$ cat config.mk
export PLATFORM = asap7
export DESIGN_NAME = tl_denied_responder
export DESIGN_NICKNAME = d
export VERILOG_FILES = /design/src/rtl/tl_denied_responder.sv
export SDC_FILE = /design/constraint.sdc
export NUM_CORES = 1
export LEC_CHECK = 0
export CORE_UTILIZATION = 40
export CORNER = WC
export CTS_CLUSTER_DIAMETER = 8
export CTS_CLUSTER_SIZE = 28
export DETAILED_ROUTE_END_ITERATION = 10
export DONT_BUFFER_PORTS = 1
export SLEW_MARGIN = 20
export SYNTH_ARGS = -nofsm -noshare
export SYNTH_HDL_FRONTEND = slang
export SYNTH_SLANG_ARGS = --single-unit
$ cat constraint.sdc
# times in ps, capacitances in fF
create_clock -name clock_i -period 600 [get_ports clock_i]
set_input_delay 120 -clock clock_i [delete_from_list [all_inputs] [get_ports clock_i]]
set_output_delay 120 -clock clock_i [all_outputs]
set_load 5 [all_outputs]
$ cat src/rtl/tl_denied_responder.sv
// tl_denied_responder: default TileLink slave that absorbs any A request and answers with a denied D response
module tl_denied_responder #(
  parameter int DATA_W   = 32,
  parameter int SIZE_W   = 3,
  parameter int SOURCE_W = 4,
  parameter int ADDR_W   = 32,
  parameter bit DENY     = 1'b1
) (
  input  logic                  clock_i,
  input  logic                  reset_i,
  input  logic                  a_valid_i,
  output logic                  a_ready_o,
  input  logic [2:0]            a_opcode_i,
  input  logic [2:0]            a_param_i,
  input  logic [SIZE_W-1:0]     a_size_i,
  input  logic [SOURCE_W-1:0]   a_source_i,
  input  logic [ADDR_W-1:0]     a_address_i,
  input  logic [DATA_W/8-1:0]   a_mask_i,
  input  logic [DATA_W-1:0]     a_data_i,
  output logic                  d_valid_o,
  input  logic                  d_ready_i,
  output logic [2:0]            d_opcode_o,
  output logic [1:0]            d_param_o,
  output logic [SIZE_W-1:0]     d_size_o,
  output logic [SOURCE_W-1:0]   d_source_o,
  output logic                  d_sink_o,
  output logic                  d_denied_o,
  output logic                  d_corrupt_o,
  output logic [DATA_W-1:0]     d_data_o,
  input  logic                  e_valid_i,
  output logic                  e_ready_o
);
  localparam int BEAT_BYTES = DATA_W / 8;
  localparam int LOG_BB     = $clog2(BEAT_BYTES);
  // wide enough for the largest burst the size field can express
  localparam int CNT_W      = 1 << SIZE_W;
  localparam logic [SIZE_W-1:0] LOG_BB_S = SIZE_W'(LOG_BB);
  localparam logic [CNT_W-1:0]  ONE      = CNT_W'(1);

  typedef enum logic [1:0] {IDLE, ABSORB, RESP, WAIT_E} state_t;

  state_t                state_q, state_d;
  logic [CNT_W-1:0]      cnt_q, cnt_d;
  logic [2:0]            dop_q, dop_d;
  logic [SIZE_W-1:0]     size_q, size_d;
  logic [SOURCE_W-1:0]   src_q, src_d;

  logic [2:0]            in_dop;
  logic [CNT_W-1:0]      in_abeats, in_dbeats, q_dbeats;
  logic                  last;
  logic                  unused_ok;

  function automatic logic [CNT_W-1:0] beats(input logic [SIZE_W-1:0] s);
    return (s <= LOG_BB_S) ? ONE : ONE << (s - LOG_BB_S);
  endfunction

  function automatic logic [2:0] map_op(input logic [2:0] op);
    return (op <= 3'd1) ? 3'd0 : (op <= 3'd4) ? 3'd1 : (op == 3'd5) ? 3'd2 : 3'd4;
  endfunction

  assign in_dop    = map_op(a_opcode_i);
  assign in_abeats = a_opcode_i[2] ? ONE : beats(a_size_i);
  assign in_dbeats = (in_dop == 3'd1) ? beats(a_size_i) : ONE;
  assign q_dbeats  = (dop_q == 3'd1) ? beats(size_q) : ONE;
  assign last      = cnt_q == ONE;

  assign a_ready_o   = (state_q == IDLE) || (state_q == ABSORB);
  assign d_valid_o   = state_q == RESP;
  assign d_opcode_o  = dop_q;
  assign d_param_o   = (dop_q == 3'd4) ? 2'd2 : 2'd0;
  assign d_size_o    = size_q;
  assign d_source_o  = src_q;
  assign d_sink_o    = 1'b0;
  assign d_denied_o  = DENY;
  assign d_corrupt_o = DENY && (dop_q == 3'd1);
  assign d_data_o    = '0;
  assign e_ready_o   = 1'b1;
  assign unused_ok   = ^{a_param_i, a_address_i, a_mask_i, a_data_i};

  // next-state: latch the request header, count A beats in, then D beats out
  always_comb begin
    state_d = state_q;
    cnt_d   = cnt_q;
    dop_d   = dop_q;
    size_d  = size_q;
    src_d   = src_q;
    unique case (state_q)
      IDLE: if (a_valid_i) begin
        dop_d   = in_dop;
        size_d  = a_size_i;
        src_d   = a_source_i;
        state_d = (in_abeats == ONE) ? RESP : ABSORB;
        cnt_d   = (in_abeats == ONE) ? in_dbeats : in_abeats - ONE;
      end
      ABSORB: if (a_valid_i) begin
        state_d = last ? RESP : ABSORB;
        cnt_d   = last ? q_dbeats : cnt_q - ONE;
      end
      RESP: if (d_ready_i) begin
        state_d = last ? ((dop_q == 3'd4) ? WAIT_E : IDLE) : RESP;
        cnt_d   = cnt_q - ONE;
      end
      WAIT_E: if (e_valid_i) state_d = IDLE;
      default: state_d = IDLE;
    endcase
  end

  // state and response fields, cleared asynchronously so a burst can be abandoned anywhere
  always_ff @(posedge clock_i or posedge reset_i) begin
    if (reset_i) begin
      state_q <= IDLE;
      cnt_q   <= '0;
      dop_q   <= '0;
      size_q  <= '0;
      src_q   <= '0;
    end else begin
      state_q <= state_d;
      cnt_q   <= cnt_d;
      dop_q   <= dop_d;
      size_q  <= size_d;
      src_q   <= src_d;
    end
  end
endmodule

==> metrics.md, run 1 <==
| Metric | Value |
|---|---|
| Total GRT Usage | `6.07%` |
| Clock network fraction of design power | `7.0%` |
| Final hold vios | `0` |
| Post-route cell area | `between 20 and 25 µm²` |
| Critical path required time | `between 400 and 500 ps` |
| Register area | `7.58 µm²` |
| Synth top cells by count | `BUFx2 (39), DFFASRHQNx1 (20), INVx1 (19)` |
| Total negative setup slack | `0 ps` |
| Largest net degree at the start of global routing | `21` |
| IO Pins | `136` |
| Worst clock skew | `8.81 ps` |
| Layout Nets | `300` |
| Post-CTS Setup Inserts | `0` |
| Vias/cell | `6.11` |
| Share of cells above drive strength 1 | `23.0%` |
| Clock Pin Slew Worst Setup and Hold Paths | `62 ps` |
| Worst hold slack | `43.9 ps` |
| Layout area overhead | `5.15%` |
| Peak supply drop | `1.35 mV` |
| DR vias | `1644` |
| RSZ-0062 raised after global routing | `no` |
| Clock sink count | `20` |
| Clock root buffer | `BUFx2` |
| Worst Setup SP | `d_opcode_o[1]` |
| Synth Register Bits | `20` |
| Worst-path fanout max | `3` |
| Syn avg cell area | `0.120 µm²` |
| Leading area contributor after synthesis | `DFFASRHQNx1` |
| WP data arrival | `345 ps` |
| PortBufs | `0` |
| Crit-path cells | `INVx1 -> OR3x1 -> INVx1` |
| Total gr overflow | `0` |
| Worst Path Buf+Inv | `2` |
| Slowest stage delay, CP | `105 ps` |
| Fmax | `2150 MHz` |
| Max-cap violations | `0` |
| Multi-input logic area | `11.6 µm²` |
| # hold bufs at CTS | `0` |
| Ys Warns | `1` |
| Core Footprint | `57.6 µm²` |
| LEAKAGE | `192 nW` |
| Worst setup EP type | `primary output` |
| Top delay family on crit path | `flip-flops` |
| Library cells used by synthesis | `34` |
| Die area | `between 90 and 100 µm²` |
| Combinational Power Share | `61.6%` |
| Post-Route WL | `456 µm` |
| Hold WC Path Type | `in2reg` |
| Sequential-to-total area share from yosys stat | `approximately a third` |
| Setup violators final | `0` |
| Top cell by count, worst path | `INVx1` |
| Critical path type | `reg2out` |
| Routed WL per cell | `1.70 µm` |
| R2r endpoint | `cnt_q[0]` |
| Cells after DPL | `approximately 270` |
| Initial Utilization | `between 40% and 50%` |
| Die X | `9.66 µm` |
| Reg2Reg Launch Point | `cnt_q[2]` |
| Post-Syn Area | `approximately 23 µm²` |
| CTS tree | `built` |
| Drt drc | `0` |
| Hpwl dp | `372 µm` |
| Net Sw Power | `0.000106 W` |
| Clock latency on the worst-skew pair | `approximately 72 ps` |
| Critical Path End | `d_param_o[1]` |
| Final ANT Viol Nets | `0` |
| Row count | `28` |
| Detailed Routing Iterations Pass 1 | `2` |
| Synth top area share | `32.3%` |
| Fin crit share | `77.5%` |
| Worst reg-to-reg setup slack | `158 ps` |
| Top cells by area, synth | `DFFASRHQNx1 (32%), BUFx2 (12%), OA21x2 (6.1%)` |
| CP Depth | `3` |
| Iteration-0 DRC Markers | `39` |
| First-pass GRT wire length | `706 µm` |
| Slew HR | `56.4%` |
| Routability congestion estimate | `0.516` |
| Pint | `0.000110 W` |
| Post-synth top flop | `DFFASRHQNx1` |
| CTS max path bufs | `2` |
| Min Clock Period, post-route | `approximately 470 ps` |
| Cts bufs inserted | `3` |
| ANT cells | `0` |
| Startpoint types | `register` |
| Slowest-stage cell, CP | `DFFASRHQNx1` |
| Vias in the first global route | `1619` |
| Status | `complete, no violations` |
| Cell Pwr Density | `8720 nW/µm²` |
| Switching fraction of total power | `49.0%` |
| Flop pwr share | `31.5%` |
| Pins Over Slew Limit | `0` |
| Syn Inst Count | `~200` |
| Layout filler cell count | `335` |
| Dpl cell area | `24.4 µm²` |
| Slew @ Worst Pin | `140 ps` |
| Filler-free cell count of the finished design | `269` |
| FFs w/ async S/R, synth | `100%` |
| Worst reg2reg path depth | `5` |
| Die Y | `between 9 and 10 µm` |
| H-tree levels | `1` |
| CTS resizes | `0` |
| Most frequent cell after synthesis | `BUFx2` |
==> per-stage QoR <==
stage / power (W) / setup WS (ps) / utilization (%)
2_1_floorplan: 0.000198 / 155 / -
5_1_grt: 0.000225 / 122 / 42.9
4_1_cts: 0.000217 / 132 / 42.9
3_3_place_gp: 0.000202 / 167 / 42.4
6_report: 0.000215 / 135 / 42.9
3_5_place_dp: 0.000202 / 165 / 42.4
==> state kept, by name, summed over array words and instances (netlist names) <==
signal      cells
cnt_q           8
state_q         2
d_opcode_o      3
d_source_o      4
d_size_o        3
==> logic make-up (layout without fill, tap and decap cells) <==
group,count (synthesis),after routing,share of synthesized area [%]
buf+inv,64,28,18.0
compound gates,47,47,24.0
xor+xnor,3,3,2.05
other cells,2,56,0.373
flops,20,20,32.3
simple gates,59,59,23.3
==> how the worst min path moves through the flow <==
stage | slack (ps) | to | startpoint | cells after the start
floorplan | 86 | d_opcode_o[0] | d_opcode_o[0] | 1
global placement | 89 | d_opcode_o[0] | d_opcode_o[0] | 1
detailed placement | 91 | d_opcode_o[0] | d_opcode_o[0] | 1
CTS | 44 | d_source_o[0] | a_source_i[0] | 1
global route | 40 | d_source_o[0] | a_source_i[0] | 1
finish | 44 | d_source_o[0] | a_source_i[0] | 1
==> area by class of cell <==
| class | instances | share of cell area, % |
|---|---|---|
| multi-input cells | 109 | 46.9 |
| flip-flops and latches | 20 | 30.7 |
| tie cells | 56 | 9.92 |
| well taps | 56 | 6.62 |
| inverters | 22 | 4.08 |
| clock buffers | 3 | 0.886 |
| repair buffers | 2 | 0.591 |
| clock inverters | 1 | 0.295 |
==> layout by cell type (no fill, tap or decap), types with 6 or more instances in the layout <==
cell | Yosys | routed
AND2x2 | 10 | 10
AND3x1 | 6 | 6
AND4x1 | 9 | 9
AOI21x1 | 6 | 6
DFFASRHQNx1 | 20 | 20
INVx1 | 19 | 19
NAND2x1 | 11 | 11
NOR2x1 | 6 | 6
OA21x2 | 14 | 14
OAI21x1 | 7 | 7
OR2x2 | 6 | 6
TIEHIx1 | 1 | 22
TIELOx1 | 1 | 34
==> power groups by stage <==
stage,combinational (W),clock [W],sequential [W]
CTS,0.000134,0.0000153,0.0000679
global placement,0.000133,0,0.0000688
global route,0.000140,0.0000160,0.0000693
floorplan,0.000131,0,0.0000665
detailed placement,0.000133,0,0.0000690
finish,0.000133,0.0000150,0.0000677
==> per-layer routing <==
layer / vias to the layer above / global-route usage [%] / routed length (µm)
M4: 38 / 3.90 / 61
M7: - / 0 / 0
M6: 0 / 0 / 0
M5: 0 / 2.37 / 34
M1: 607 / - / -
M2: 877 / 12.2 / 158
M3: 122 / 11.5 / 201
No activity file was read; power rests on OpenSTA's default activity.
==> inputs of run 2 (changes only) <==
Clock period 600 ps to 390 ps, I/O delays scaled along.
==> run 2 against run 1 <==
Compared with the run above: the flow now finishes with violations (negative setup slack); sequential power is 40% higher; critical path depth rose by 1; die area unchanged; clock-buffer cell count did not move; combinational power rose by 98%; sequential share of layout area fell by 3.6 points; non-clock buffer count grew 39.
==> metrics.md, run 2 (synthesized netlist as in run 1, its figures left out) <==
| Metric | Value |
|---|---|
| Die Y | `9.66 µm (unchanged)` |
| Combinational Power Share | `69.2% (+7.6 points)` |
| Cts bufs inserted | `3 (unchanged)` |
| Initial Utilization | `40.8% (unchanged)` |
| Post-Route WL | `489 µm (+7.2%)` |
| Worst hold slack | `4.62 ps (-39.2 ps)` |
| Flop pwr share | `24.9% (-6.6 points)` |
| Worst-path fanout max | `3 (unchanged)` |
| Total gr overflow | `0 (unchanged)` |
| Worst setup EP type | `primary output` |
| H-tree levels | `1 (unchanged)` |
| Failing checks | `negative setup slack` |
| Share of cells above drive strength 1 | `35.7% (+13 points)` |
| Clock root buffer | `BUFx2` |
| Cell Pwr Density | `13700 nW/µm² (+57%)` |
| Dpl cell area | `26.4 µm² (+8.2%)` |
| Slowest-stage cell, CP | `DFFASRHQNx1` |
| Routed WL per cell | `1.59 µm (-6.3%)` |
| Total power | `0.000382 W (+78%)` |
| Post-route cell area | `28.0 µm² (+13%)` |
| Pins Over Slew Limit | `0 (unchanged)` |
| Vias/cell | `5.80 (-5.1%)` |
| Worst reg2reg path depth | `5 (unchanged)` |
| ANT cells | `0 (unchanged)` |
| Fmax | `roughly 2600 MHz` |
| Startpoint types | `register` |
| Final ANT Viol Nets | `0 (unchanged)` |
| Layout filler cell count | `341 (+1.8%)` |
| Peak supply drop | `2.36 mV (+76%)` |
| DR vias | `1787 (+8.7%)` |
| Routed M2 length | `170 µm (+7.6%)` |
| Crit-path cells | `INVx2 -> OR3x1 -> INVx1 -> BUFx3` |
| Register area | `7.58 µm² (unchanged)` |
| Critical path required time | `312 ps (-168 ps)` |
| Most frequent cells in the layout | `TIELOx1 (34), BUFx2 (34), TIEHIx1 (22)` |
| Most flop-heavy register | `cnt_q` |
| Hold WC Path Type | `in2async` |
| Routability congestion estimate | `0.544 (+5.3%)` |
| Critical path type | `reg2out` |
| Total GRT Usage | `6.44% (+0.37 points)` |
| Final hold vios | `0 (unchanged)` |
| M4 WL | `62 µm (+1.6%)` |
| CTS max path bufs | `2 (unchanged)` |
| Slew @ Worst Pin | `150 ps (+10.6 ps)` |
| Clock sink count | `20 (unchanged)` |
| Top delay family on crit path | `flip-flops` |
| Clock Pin Slew Worst Setup and Hold Paths | `58 ps (-4 ps)` |
| Min Clock Period, post-route | `391 ps` |
| Drt drc | `0 (unchanged)` |
| Detailed Routing Iterations Pass 1 | `3 (+1)` |
| CTS tree | `built` |
| Layout area overhead | `19.3%` |
| Worst Setup SP | `d_opcode_o[0]` |
| Reg2Reg Launch Point | `state_q[1]` |
| Slowest stage delay, CP | `109 ps (+4 ps)` |
| Fin crit share | `100%` |
| RSZ-0062 raised after global routing | `yes` |
| Die X | `9.66 µm (unchanged)` |
| Switching fraction of total power | `45.8% (-3.2 points)` |
| Hpwl dp | `403 µm (+8.3%)` |
| Core Footprint | `57.6 µm² (unchanged)` |
| Layout Nets | `339 (+13%)` |
| Slew HR | `53.1% (-3.3 points)` |
| CP Depth | `4 (+1)` |
| Largest net degree at the start of global routing | `13 (-38%)` |
| Vias in the first global route | `1704 (+5.3%)` |
| First-pass GRT wire length | `742 µm (+5.1%)` |
| Worst reg-to-reg setup slack | `-0.6 ps (-158 ps)` |
| Multi-input logic area | `11.7 µm² (+0.76%)` |
| IO Pins | `136 (unchanged)` |
| Setup WS pre-CTS | `-3.63 ps (-168 ps)` |
| PortBufs | `0 (unchanged)` |
| Row count | `28 (unchanged)` |
| Routed wl M3 | `220 µm (+9.5%)` |
| Worst clock skew | `6.87 ps (-1.95 ps)` |
| Die area | `93.3 µm² (unchanged)` |
| Worst Path Buf+Inv | `3 (+1)` |
| DR top layer | `M5` |
| Pint | `0.000207 W (+89%)` |
| Setup violators final | `2 (+2)` |
| Status | `finished with violations` |
| WP data arrival | `313 ps (-32 ps)` |
| Setup ws final | `-1.37 ps (-136 ps)` |
| LEAKAGE | `251 nW (+31%)` |
| Max-cap violations | `0 (unchanged)` |
| Net Sw Power | `0.000175 W (+66%)` |
| Iteration-0 DRC Markers | `44 (+13%)` |
| Clock latency on the worst-skew pair | `71 ps (about the same)` |
| Max reg flops | `8 (unchanged)` |
| Clock network fraction of design power | `6.0% (-1.0 points)` |
run 2: cell count changes in the layout (fill, tap and decap cells not counted), sizes merged:
cell,before,now
BUF,5,44
run 2: cell type report:
cell class / count / area share [%]
clock buffer: 3 / 0.781
inverter: 22 / 3.70
sequential: 20 / 27.1
tie: 56 / 8.75
timing repair buffer: 41 / 11.9
clock inverter: 1 / 0.260
tap: 56 / 5.83
multi-input combinational: 109 / 41.7
run 2: worst paths after layout:
| path | end |
|---|---|
| min in group clock_i | state_q[1] |
| setup / recovery | d_param_o[1] |
| setup reg to reg | cnt_q[2] |
| hold / removal | cnt_q[0] |
| max in group asynchronous | d_source_o[1] |
| hold reg to reg | d_opcode_o[0] |
run 2: routing by layer:
| metal | vias up | GRT usage (%) |
|---|---|---|
| M1 | 685 | - |
| M2 | 922 | 13.2 |
| M3 | 138 | 12.1 |
| M4 | 42 | 3.58 |
| M5 | 0 | 2.79 |
| M6 | 0 | 0 |
| M7 | - | 0 |
run 2: stage by stage:
step | utilization [%] | cells | TNS (ps)
floorplan | - | 249 | -235
global placement | 45.8 | 291 | -8.16
detailed placement | 45.8 | 291 | -10.0
CTS | 47.5 | 301 | -7.82
global route | 48.6 | 308 | -24.2
finish | 48.6 | 308 | -1.98
run 2: worst register-to-register path, stage by stage, from the launching register on:
cell and delay, ps:
DFFASRHQNx1 128, XOR2x2 58, OR5x1 76, OA211x2 56, OAI21x1 15, OA21x2 34
run 2: timing repair:
action                                 CTS  global route
pin swaps                                2             2
setup endpoints to repair                7             6
setup buffers                            6             2
resized for setup                        6             7
endpoints found under the hold margin    0             5
hold buffers                             0             5
run 2: power groups by stage:
stage	combinational, W	clock (W)	sequential [W]
floorplan	0.000202	0	0.000102
global placement	0.000244	0	0.0000964
detailed placement	0.000245	0	0.0000971
CTS	0.000257	0.0000238	0.0000955
global route	0.000275	0.0000249	0.0000966
finish	0.000264	0.0000229	0.0000951
